**src/rtl/find_min.sv**
```systemverilog
// Signed minimum of N packed W-bit elements, scanned one element per cycle.
// Latency N edges from the start-sampling edge; no backpressure: start is a held level, dropping it aborts.
module find_min #(
    parameter int N = 8,
    parameter int W = 16
) (
    input  logic           clk,
    input  logic           rst_n,
    input  logic           start,
    input  logic [N*W-1:0] numbers,
    output logic           done,
    output logic [W-1:0]   result
);

    localparam int IW = (N > 1) ? $clog2(N) : 1;
    localparam logic [IW-1:0] LAST = IW'(N - 1);

    typedef enum logic [1:0] {
        IDLE,
        INIT,
        SCAN,
        DONE
    } state_t;

    state_t          state_q;
    logic [W-1:0]    min_q;
    logic [W-1:0]    result_q;
    logic [IW-1:0]   idx_q;
    logic            done_q;

    logic [W-1:0]    elem_cur;
    logic [W-1:0]    min_d;

    // Strict less-than keeps the earlier element on ties.
    always_comb begin
        elem_cur = numbers[W*idx_q +: W];
        min_d    = ($signed(elem_cur) < $signed(min_q)) ? elem_cur : min_q;
    end

    always_ff @(posedge clk or negedge rst_n) begin
        if (!rst_n) begin
            state_q  <= IDLE;
            min_q    <= '0;
            result_q <= '0;
            idx_q    <= '0;
            done_q   <= 1'b0;
        end else begin
            case (state_q)
                IDLE: begin
                    done_q <= 1'b0;
                    if (start) begin
                        state_q <= INIT;
                    end
                end
                INIT: begin
                    if (!start) begin
                        state_q <= IDLE;
                    end else begin
                        min_q   <= numbers[W-1:0];
                        idx_q   <= IW'(1);
                        state_q <= SCAN;
                    end
                end
                SCAN: begin
                    if (!start) begin
                        state_q <= IDLE;
                    end else begin
                        min_q <= min_d;
                        if (idx_q == LAST) begin
                            result_q <= min_d;
                            done_q   <= 1'b1;
                            state_q  <= DONE;
                        end else begin
                            idx_q <= idx_q + IW'(1);
                        end
                    end
                end
                DONE: begin
                    if (!start) begin
                        done_q  <= 1'b0;
                        state_q <= IDLE;
                    end
                end
                default: begin
                    done_q  <= 1'b0;
                    state_q <= IDLE;
                end
            endcase
        end
    end

    assign done   = done_q;
    assign result = result_q;

endmodule

```
**config.mk**
```make
export PLATFORM = ihp-sg13g2
export DESIGN_NAME = find_min
export DESIGN_NICKNAME = d
export VERILOG_FILES = /design/src/rtl/find_min.sv
export SDC_FILE = /design/constraint.sdc
export NUM_CORES = 1
export LEC_CHECK = 0
export BUFFER_PORTS_ARGS = -buffer_cell sg13g2_buf_2
export CAP_MARGIN = 20
export CORE_UTILIZATION = 47
export DETAILED_ROUTE_END_ITERATION = 16
export PLACE_DENSITY = 0.76
export SLEW_MARGIN = 20
export SYNTH_ARGS = -nofsm -noshare
export SYNTH_HDL_FRONTEND = slang
export SYNTH_SLANG_ARGS = --single-unit
```
**constraint.sdc**
```tcl
create_clock -name clk -period 2.89 [get_ports clk]
set_input_delay 0 -clock clk [delete_from_list [all_inputs] [get_ports clk]]
set_output_delay 0 -clock clk [all_outputs]
set_load 0.02 [all_outputs]
```
==> results_dict.tcl, run 1 <==
set metrics [dict create \
    clk_latency_ps 220 \
    min_from "start" \
    crit_path_start "idx_q[2]$_DFFE_PN0P_" \
    vias 3431 \
    arrival_ps 2620 \
    path_cells "buf_2 -> buf_2 -> mux4_1 -> mux2_1 -> xnor2_1 -> nand3_1 -> a221oi_1 -> o21ai_1 -> o21ai_1 -> buf_1 -> nand3_1 -> nand3b_1" \
    vias_per_cell 6.295 \
    setup_viol 0 \
    place_ws_ps 446.2 \
    wirelength_um 16410 \
    final_cell_area_sq_um 7648 \
    synth-compound-area-share 0.09793 \
    fin_cells 545 \
    setup_ws_ps 371.7 \
    drc 0 \
    netlist_area_sq_um 6149 \
    maxSlewViolCount 0 \
    hpwl_um 13630 \
    boundaryPins 148 \
    core_sq_um 12470 \
    reg2reg_from "idx_q[2]$_DFFE_PN0P_" \
    cts_resized 0 \
    path_class "reg -> reg" \
    drt-initial-drc-count 280 \
    rsz0062_at_grt "false" \
    taps 0 \
    p_clk_frac 0.082 \
    hold_class "in -> reg" \
    grt_max_degree 9 \
    crit_path_end_kind "register" \
    internal_power_mw 1.850 \
    period_needed_ps 2518 \
    crit_path_max_fanout 8 \
    synthSimpleGateAreaFrac 0.2122 \
    cts_buffers 9 \
    cp.required_ps 2990 \
    synthesis.nets 494 \
    cts_tree "built" \
    finalHoldViolCount 0 \
    port_buffers 147 \
    maxUsedRoutingLayer "Metal5" \
    die_x_um 149.4 \
    cellPowerDensity_nw_per_um2 371.6 \
    clock.fmax_mhz 397.1 \
    grt_pass1_wl_um 25180 \
    wl_metal2_um 7998 \
    cts_max_level 3 \
    comb_power_share 0.539 \
    clock_skew_ps 8.579 \
    antenna_found_initial 0 \
    critPathMaxStageDelay_ps 380 \
    drive_above_1_share 0.3064 \
    period_share 0.8714 \
    overflow 0 \
    num_rows 29 \
    synthMuxAreaShare 0.2493 \
    synth_comb_area_leader "multiplexers" \
    antennaDiodeCount 0 \
    dp_cells 517 \
    initial_core_util 0.4931 \
    grt_util_all_layers 0.1010 \
    relSlewSlack 0.8236 \
    clkTransAtPathRegs_ps 50 \
    grt_pass1_vias 3655 \
    ys_warn_count 1 \
    wl_metal3_um 7686 \
    dieArea_sq_um 22310 \
    drt_first_pass_iters 4 \
    cp_slowest_cell "o21ai_1" \
    status "complete, no violations" \
    fillers 641 \
    drv_cap 0 \
    synth-xor-area-share 0.01889 \
    placed_cell_area_sq_um 7229 \
    die_height_um 149.4 \
    tightest_slew_ps 442.4 \
    ys_types 35 \
    metal4_wirelength_um 707 \
    ys_seq_area_frac 0.3028 \
    ys_ff_latch 38 \
    syn_avg_cell_area_sq_um 16.94 \
    drv_fanout 0 \
    utilization 0.6133 \
    switching_share 0.3489 \
    cts_root_buffer "buf_4" \
    cts.sinks 38 \
    area_delta_synth_final_pct 24.37 \
    gp_congestion 0.6352 \
    p_leak_nw 357.6 \
    switchingPower_mw 0.9915 \
    avgRoutedWirePerCell_um 30.10 \
    ir_drop_uv 7634 \
    ant_nets 0 \
    clk_path_buf_depth 2 \
    seqPwrFrac 0.379 \
    nets 676 \
    startpoint_type "register" \
    postCtsSetupBuffers 0 \
    tns_ps 0 \
    syn_inst 363 \
]
-- routing by layer --
metal   global-route usage  up-vias
Metal5                   0        -
Metal3              0.1677      120
Metal1                   -     1734
Metal4            0.002680        2
Metal2              0.2414     1575
-- final cells by class --
cell class	instances	area (sq um)	area share
repair buffers	202	1891	0.2472
flip-flops and latches	38	1862	0.2434
clock buffers	9	130.6	0.01708
inverters	35	197.8	0.02586
multi-input cells	259	3556	0.4650
clock inverters	2	10.89	0.001423
-- layout by cell type, fill, tap and decap left out, types with 17 or more instances in the layout --
master,count
dlygate4sd3_1,17
nand2_1,44
o21ai_1,26
dfrbpq_1,38
inv_1,35
buf_2,149
buf_1,36
mux4_1,31
nand3_1,25
nor3_1,18
-- logic make-up after synthesis --
| kind of cell | Yosys count |
|---|---|
| buffers and inverters | 66 |
| XOR/XNOR | 8 |
| AND/OR/NAND/NOR | 145 |
| flip-flops | 38 |
| AO/OA/AOI/OAI | 56 |
| multiplexers | 50 |
-- cells in the mapped netlist --
| cell type | n | area, sq um |
|---|---|---|
| a21o_1 | 9 | 114.3 |
| a21oi_1 | 5 | 45.36 |
| a221oi_1 | 9 | 130.6 |
| a22oi_1 | 7 | 75.94 |
| and2_1 | 4 | 36.29 |
| and3_1 | 2 | 25.40 |
| and4_1 | 2 | 29.03 |
| buf_1 | 12 | 87.09 |
| buf_16 | 4 | 181.4 |
| buf_2 | 3 | 27.22 |
| buf_4 | 5 | 72.58 |
| buf_8 | 7 | 165.1 |
| dfrbpq_1 | 38 | 1862 |
| inv_1 | 33 | 179.6 |
| inv_2 | 1 | 7.258 |
| inv_4 | 1 | 10.89 |
| mux2_1 | 15 | 272.2 |
| mux2_2 | 4 | 79.83 |
| mux4_1 | 31 | 1181 |
| nand2_1 | 44 | 319.3 |
| nand2b_1 | 6 | 54.43 |
| nand2b_2 | 1 | 14.52 |
| nand3_1 | 25 | 226.8 |
| nand3b_1 | 9 | 114.3 |
| nand4_1 | 2 | 21.77 |
| nor2_1 | 15 | 108.9 |
| nor2_2 | 2 | 21.77 |
| nor2b_1 | 3 | 27.22 |
| nor3_1 | 18 | 163.3 |
| nor4_1 | 2 | 21.77 |
| o21ai_1 | 26 | 235.9 |
| or2_1 | 3 | 27.22 |
| or3_1 | 5 | 63.50 |
| or4_1 | 2 | 29.03 |
| xnor2_1 | 8 | 116.1 |
-- per-stage QoR --
stage / power, mW / hold WS (ps)
final: 2.842 / 108.4
after global routing: 3.021 / 118.2
after CTS: 2.833 / 93.53
after detailed placement: 2.584 / 203.7
after global placement: 2.533 / 195.7
after floorplan: 2.335 / 97.01
-- power by group through the flow --
| stage | logic (mW) | registers [mW] | clock network (mW) |
|---|---|---|---|
| final | 1.53 | 1.08 | 0.233 |
| after global routing | 1.67 | 1.10 | 0.256 |
| after CTS | 1.52 | 1.08 | 0.238 |
| after detailed placement | 1.50 | 1.09 | 0 |
| after global placement | 1.45 | 1.08 | 0 |
| after floorplan | 1.26 | 1.08 | 0 |
-- worst paths after layout --
| path | end | slack (ps) | depth (start not counted) |
|---|---|---|---|
| worst max-delay path | min_q[1]$_DFFE_PN0P_ | 370 | 12 |
| worst min-delay path | state_q[1]$_DFFE_PN0P_ | 110 | 4 |
| worst max register to register | min_q[1]$_DFFE_PN0P_ | 370 | 12 |
| worst min register to register | result[15]$_DFFE_PN0P_ | 300 | 2 |
| max in group asynchronous | result[6]$_DFFE_PN0P_ | 1780 | 5 |
| min in group asynchronous | state_q[1]$_DFFE_PN0P_ | 360 | 2 |
-- flip-flops by register name, indices dropped and copies added (netlist names) --
name     cells
min_q       16
result      16
state_q      2
done         1
idx_q        3
-- repair_timing --
item                       CTS  global route
hold buffers                17             0
hold endpoints to repair    20             0
setup endpoints to repair    0             0
-- worst max-delay path: cells and delay by family, from the launching register on --
kind	cells	cell delay [ps]
and+or+nand+nor	3	300
muxes	2	340
DFF	1	310
xor gates and xnor gates	1	90
buffers and inverters	3	640
AOI/OAI and AO/OA	3	710
Note: power is estimated with default switching activity, not from simulation.
==> run 2: changes to the inputs <==
ABC_AREA = 1   (was unset)
PLACE_DENSITY = 0.75   (was 0.76)
==> results_dict.tcl, run 2 <==
set metrics [dict create \
    status "complete, no violations" \
    final_common_cell "buf_2" \
    overflow 0 \
    grt_pass1_vias 4236 \
    taps 0 \
    p_leak_nw 378.5 \
    drive_above_1_share 0.2725 \
    die_x_um 152.6 \
    antennaDiodeCount 0 \
    cts_max_level 3 \
    drt_first_pass_iters 5 \
    grt_pass1_wl_um 27910 \
    dieArea_sq_um 23290 \
    yosysTopAreaCell "dfrbpq_1" \
    gp_congestion 0.6621 \
    grt_util_all_layers 0.1042 \
    die_height_um 152.6 \
    cts_tree "built" \
    ys_seq_area_frac 0.2864 \
    seqCellArea_sq_um 1862 \
    fin_hold_ws_ps 34.55 \
    crit_family "buffers and inverters" \
    path_common_cell "buf_1" \
    initial_core_util 0.4895 \
    clk_latency_ps 230 \
    vias 4235 \
    period_needed_ps 2402 \
    yosysMostFrequentCell "nand2_1" \
    ys_types 28 \
    nets 854 \
    hpwl_um 15250 \
    yosys-top-cells-count "nand2_1, nand3_1, a21oi_1" \
    comb_power_share 0.580 \
    finalHoldViolCount 0 \
    ant_nets 0 \
    maxSlewViolCount 0 \
    vias_per_cell 5.858 \
    cp_slowest_cell "dfrbpq_1" \
    ys_ff_latch 38 \
    clkTransAtPathRegs_ps 50 \
    period_share 0.8311 \
    cts_root_buffer "buf_4" \
    wirelength_um 17960 \
    switchingPower_mw 1.467 \
    relSlewSlack 0.8390 \
    synth_area_leaders "dfrbpq_1, nand2_1, nand3_1, a21oi_1, buf_8" \
    drv_fanout 0 \
    drv_cap 0 \
    cp.buffers_inverters 5 \
    utilization 0.5880 \
    grt_max_degree 9 \
    cts_buffers 9 \
    ys_warn_count 1 \
    area_delta_synth_final_pct 20.12 \
    tightest_slew_ps 403.7 \
    hold_class "in -> reg" \
    cp.required_ps 2990 \
    seqPwrFrac 0.347 \
    crit_path_max_fanout 8 \
    power_mw 3.321 \
    clock.fmax_mhz 416.4 \
    critPathMaxStageDelay_ps 280 \
    syn_avg_cell_area_sq_um 11.99 \
    crit_path_end_kind "register" \
    tns_ps 0 \
    rsz0062_at_grt "false" \
    clk_path_buf_depth 2 \
    netlist_area_sq_um 6501 \
    ir_drop_uv 9691 \
    p_clk_frac 0.073 \
    fillers 795 \
    cellPowerDensity_nw_per_um2 425.3 \
    postCtsSetupBuffers 0 \
    startpoint_type "register" \
    core_sq_um 13280 \
    syn_inst 542 \
    internal_power_mw 1.854 \
    yosysTopAreaCellShare 0.2864 \
    synthesis.nets 673 \
    cts.sinks 38 \
    avgRoutedWirePerCell_um 24.84 \
    drt-initial-drc-count 305 \
    setup_viol 0 \
    port_buffers 147 \
    clock_skew_ps 10.50 \
    path_class "reg -> reg" \
    drc 0 \
    num_rows 30 \
    switching_share 0.4418 \
    path_cells "nand2_2 -> inv_8 -> buf_1 -> buf_1 -> a22oi_1 -> o21ai_1 -> o21ai_1 -> a21oi_1 -> nand2_1 -> nand2_1 -> a22oi_1 -> buf_1 -> buf_1 -> nand3_1 -> and2_1 -> a21oi_2" \
    boundaryPins 148 \
    layout_common_cells "buf_2, nand2_1, nand3_1" \
    arrival_ps 2510 \
    multi_input_area_sq_um 3703 \
    antenna_found_initial 0 \
    synth_top_flop_cell "dfrbpq_1" \
]
run 2: cell types whose count changed after synthesis, sizes merged, moves of 17 or more:
cell | previous run | this run
mux2 | 19 | 1
mux4 | 31 | 0
nand2 | 44 | 130
nor2 | 17 | 34
a21oi | 5 | 60
inv | 35 | 54
nand3 | 25 | 81
nand2b | 7 | 26
run 2: cell type report:
class | count | area share
repair buffers | 203 | 0.2265
inverters | 54 | 0.04275
multi-input cells | 417 | 0.4742
clock buffers | 9 | 0.01673
flip-flops and latches | 38 | 0.2384
clock inverters | 2 | 0.001394
run 2: worst paths after layout:
check | startpoint | to | slack, ps | depth (start not counted)
max in group asynchronous | rst_n | result[2]$_DFFE_PN0P_ | 1780 | 5
min | numbers[3] | min_q[3]$_DFFE_PN0P_ | 30 | 5
max reg2reg | idx_q[0]$_DFFE_PN0P_ | result[4]$_DFFE_PN0P_ | 490 | 16
min in group asynchronous | rst_n | result[14]$_DFFE_PN0P_ | 350 | 2
min reg2reg | result[1]$_DFFE_PN0P_ | result[1]$_DFFE_PN0P_ | 310 | 2
max | idx_q[0]$_DFFE_PN0P_ | result[4]$_DFFE_PN0P_ | 490 | 16
run 2: per-stage QoR:
| step | cells | setup WS [ps] | cell area, sq um |
|---|---|---|---|
| 2_1_floorplan | 542 | 1260 | 6501 |
| 3_5_place_dp | 709 | 556.0 | 7619 |
| 6_report | 723 | 488.3 | 7809 |
| 3_3_place_gp | 709 | 593.5 | 7619 |
| 5_1_grt | 723 | 249.2 | 7809 |
| 4_1_cts | 723 | 535.5 | 7809 |
run 2: logic make-up (layout without fill, tap and decap cells):
logic type,Yosys count,in the layout,synth area share
AND/OR/NAND/NOR,305,305,0.3994
AO/OA/AOI/OAI,110,110,0.1651
buffers and inverters,87,268,0.1440
flip-flops,38,38,0.2864
XOR/XNOR,1,1,0.002233
multiplexers,1,1,0.002791
run 2: repair_timing:
item,4_1_cts,5_1_grt
gates resized for setup,0,0
endpoints found under the hold margin,7,0
hold buffers,3,0
endpoints found under the setup margin,0,0
run 2: worst register-to-register path, stage delays in order, from the launching register on:
cell and delay, ps:
dfrbpq_1 280, nand2_2 150, inv_8 50, buf_1 140
buf_1 180, a22oi_1 110, o21ai_1 70, o21ai_1 210
a21oi_1 140, nand2_1 60, nand2_1 50, a22oi_1 120
buf_1 200, buf_1 200, nand3_1 150, and2_1 120
a21oi_2 50
run 2: power groups by stage:
stage | combinational [mW] | clock [mW] | sequential (mW)
floorplan | 1.63 | 0 | 1.17
global placement | 1.85 | 0 | 1.16
detailed placement | 1.90 | 0 | 1.16
CTS | 1.91 | 0.246 | 1.16
global route | 2.15 | 0.264 | 1.18
finish | 1.92 | 0.243 | 1.15
run 2: metal layers:
metal | routed length, um | vias to the layer above | global-route usage
Metal4 | 887 | 0 | 0.003532
Metal2 | 9184 | 1921 | 0.2667
Metal1 | - | 2166 | -
Metal5 | 0 | - | 0
Metal3 | 7887 | 148 | 0.1601
==> run 3: changes to the inputs <==
clock period = 2.27 ns   (was 2.89 ns; I/O delays follow)
==> results_dict.tcl, run 3 (synthesis results as in run 2) <==
set metrics [dict create \
    cts_tree "built" \
    startpoint_type "register" \
    initial_core_util 0.4895 \
    port_buffers 147 \
    reg2reg_depth 15 \
    crit_path_start "idx_q[1]$_DFFE_PN0P_" \
    crit_family "compound AO/OA/AOI/OAI gates" \
    drive_above_1_share 0.2885 \
    final_common_cell "buf_2" \
    reg2reg_from "idx_q[1]$_DFFE_PN0P_" \
    drv_cap 0 \
    ir_drop_uv 9282 \
    cp.buffers_inverters 4 \
    finalHoldViolCount 0 \
    num_rows 30 \
    antenna_found_initial 0 \
    power_mw 4.340 \
    hold_class "in -> async" \
    cts_max_level 3 \
    switching_share 0.4408 \
    boundaryPins 148 \
    drv_fanout 0 \
    area_delta_synth_final_pct 20.51 \
    wl_metal3_um 7926 \
    nets 852 \
    cp_slowest_cell "dfrbpq_2" \
    path_class "reg -> reg" \
    drt-initial-drc-count 326 \
    hpwl_um 15690 \
    period_share 0.9074 \
    metal4_wirelength_um 1136 \
    crit_path_max_fanout 8 \
    clk_latency_ps 230 \
    layout_common_cells "buf_2, nand2_1, nand3_1" \
    cts.sinks 38 \
    grt_pass1_wl_um 28960 \
    avgRoutedWirePerCell_um 25.72 \
    core_sq_um 13280 \
    rrSetupSlack_ps 210 \
    rsz0062_at_grt "false" \
    gp_congestion 0.6506 \
    p_leak_nw 371.1 \
    dieArea_sq_um 23290 \
    path_cells "nand2_2 -> inv_8 -> buf_1 -> a22oi_1 -> nand3_1 -> o21ai_1 -> a21oi_1 -> nand2_1 -> nand2_1 -> a22oi_1 -> buf_2 -> buf_1 -> nand3_1 -> and2_1 -> a21oi_2" \
    drt_first_pass_iters 4 \
    comb_power_share 0.586 \
    antennaDiodeCount 0 \
    fillers 832 \
    clkTransAtPathRegs_ps 50 \
    cts_root_buffer "buf_4" \
    cellPowerDensity_nw_per_um2 554.0 \
    relSlewSlack 0.8756 \
    clk_path_buf_depth 2 \
    cts_buffers 9 \
    r2r-end "result[2]$_DFFE_PN0P_" \
    grt_util_all_layers 0.1079 \
    status "complete, no violations" \
    switchingPower_mw 1.913 \
    maxSlewViolCount 0 \
    vias_per_cell 5.967 \
    postCtsSetupBuffers 0 \
    taps 0 \
    seqPwrFrac 0.342 \
    drc 0 \
    wl_metal2_um 9472 \
    grt_pass1_vias 4305 \
    ant_nets 0 \
    overflow 0 \
    setup_viol 0 \
    p_clk_frac 0.072 \
    clock.fmax_mhz 485.5 \
    wirelength_um 18540 \
    period_needed_ps 2060 \
    grt_max_degree 9 \
    critPathMaxStageDelay_ps 250 \
    die_height_um 152.6 \
    internal_power_mw 2.427 \
    crit_path_end_kind "register" \
    clock_skew_ps 10.69 \
    die_x_um 152.6 \
    tightest_slew_ps 312.0 \
    arrival_ps 2160 \
    tns_ps 0 \
    cp.required_ps 2370 \
    vias 4302 \
]
run 3: cell types whose count changed in the layout (fill, tap and decap cells not counted):
cell / before / now
dfrbpq_2: 0 / 2
dfrbpq_1: 38 / 36
dlygate4sd3_1: 3 / 2
buf_2: 148 / 155
buf_8: 0 / 2
buf_1: 52 / 42
run 3: cell type report:
class	instances	area, sq um	area share
clock buffer	9	130.6	0.01667
clock inverter	2	10.89	0.001390
inverter	54	333.9	0.04261
multi-input combinational	417	3703	0.4727
sequential	38	1865	0.2381
timing repair buffer	201	1791	0.2286
run 3: how the worst max path moves through the flow:
stage / end / slack (ps) / cells past startpoint
after floorplan: result[9]$_DFFE_PN0P_ / 640 / 20
after global placement: result[1]$_DFFE_PN0P_ / 220 / 23
after detailed placement: min_q[8]$_DFFE_PN0P_ / 130 / 22
after CTS: result[2]$_DFFE_PN0P_ / 100 / 23
after global routing: min_q[8]$_DFFE_PN0P_ / 20 / 22
final: result[2]$_DFFE_PN0P_ / 210 / 15
run 3: routing by layer:
metal,part of all wire,vias up,track usage
Metal1,-,2168,-
Metal2,0.51,1953,0.2757
Metal3,0.43,179,0.1670
Metal4,0.061,2,0.002551
Metal5,0.00043,-,0
run 3: what timing repair did:
item | 4_1_cts | 5_1_grt
endpoints found under the hold margin | 3 | 0
endpoints found under the setup margin | 0 | 30
gates resized for setup | 0 | 5
hold buffers | 2 | 0
run 3: stage by stage:
step	hold slack, ps	util	worst slack [ps]	instances	instance area [sq um]
2_1_floorplan	95.53	-	640.0	542	6501
3_3_place_gp	202.4	0.5761	217.1	708	7651
3_5_place_dp	201.4	0.5761	130.3	708	7651
4_1_cts	11.48	0.5892	100.5	721	7826
5_1_grt	2.552	0.5899	22.74	721	7835
6_report	14.17	0.5899	210.2	721	7835
run 3: power groups by stage:
stage	sequential (mW)	clock [mW]	combinational, mW
6_report	1.49	0.312	2.54
3_5_place_dp	1.49	0	2.50
2_1_floorplan	1.49	0	2.07
5_1_grt	1.51	0.343	2.83
3_3_place_gp	1.48	0	2.44
4_1_cts	1.48	0.316	2.51
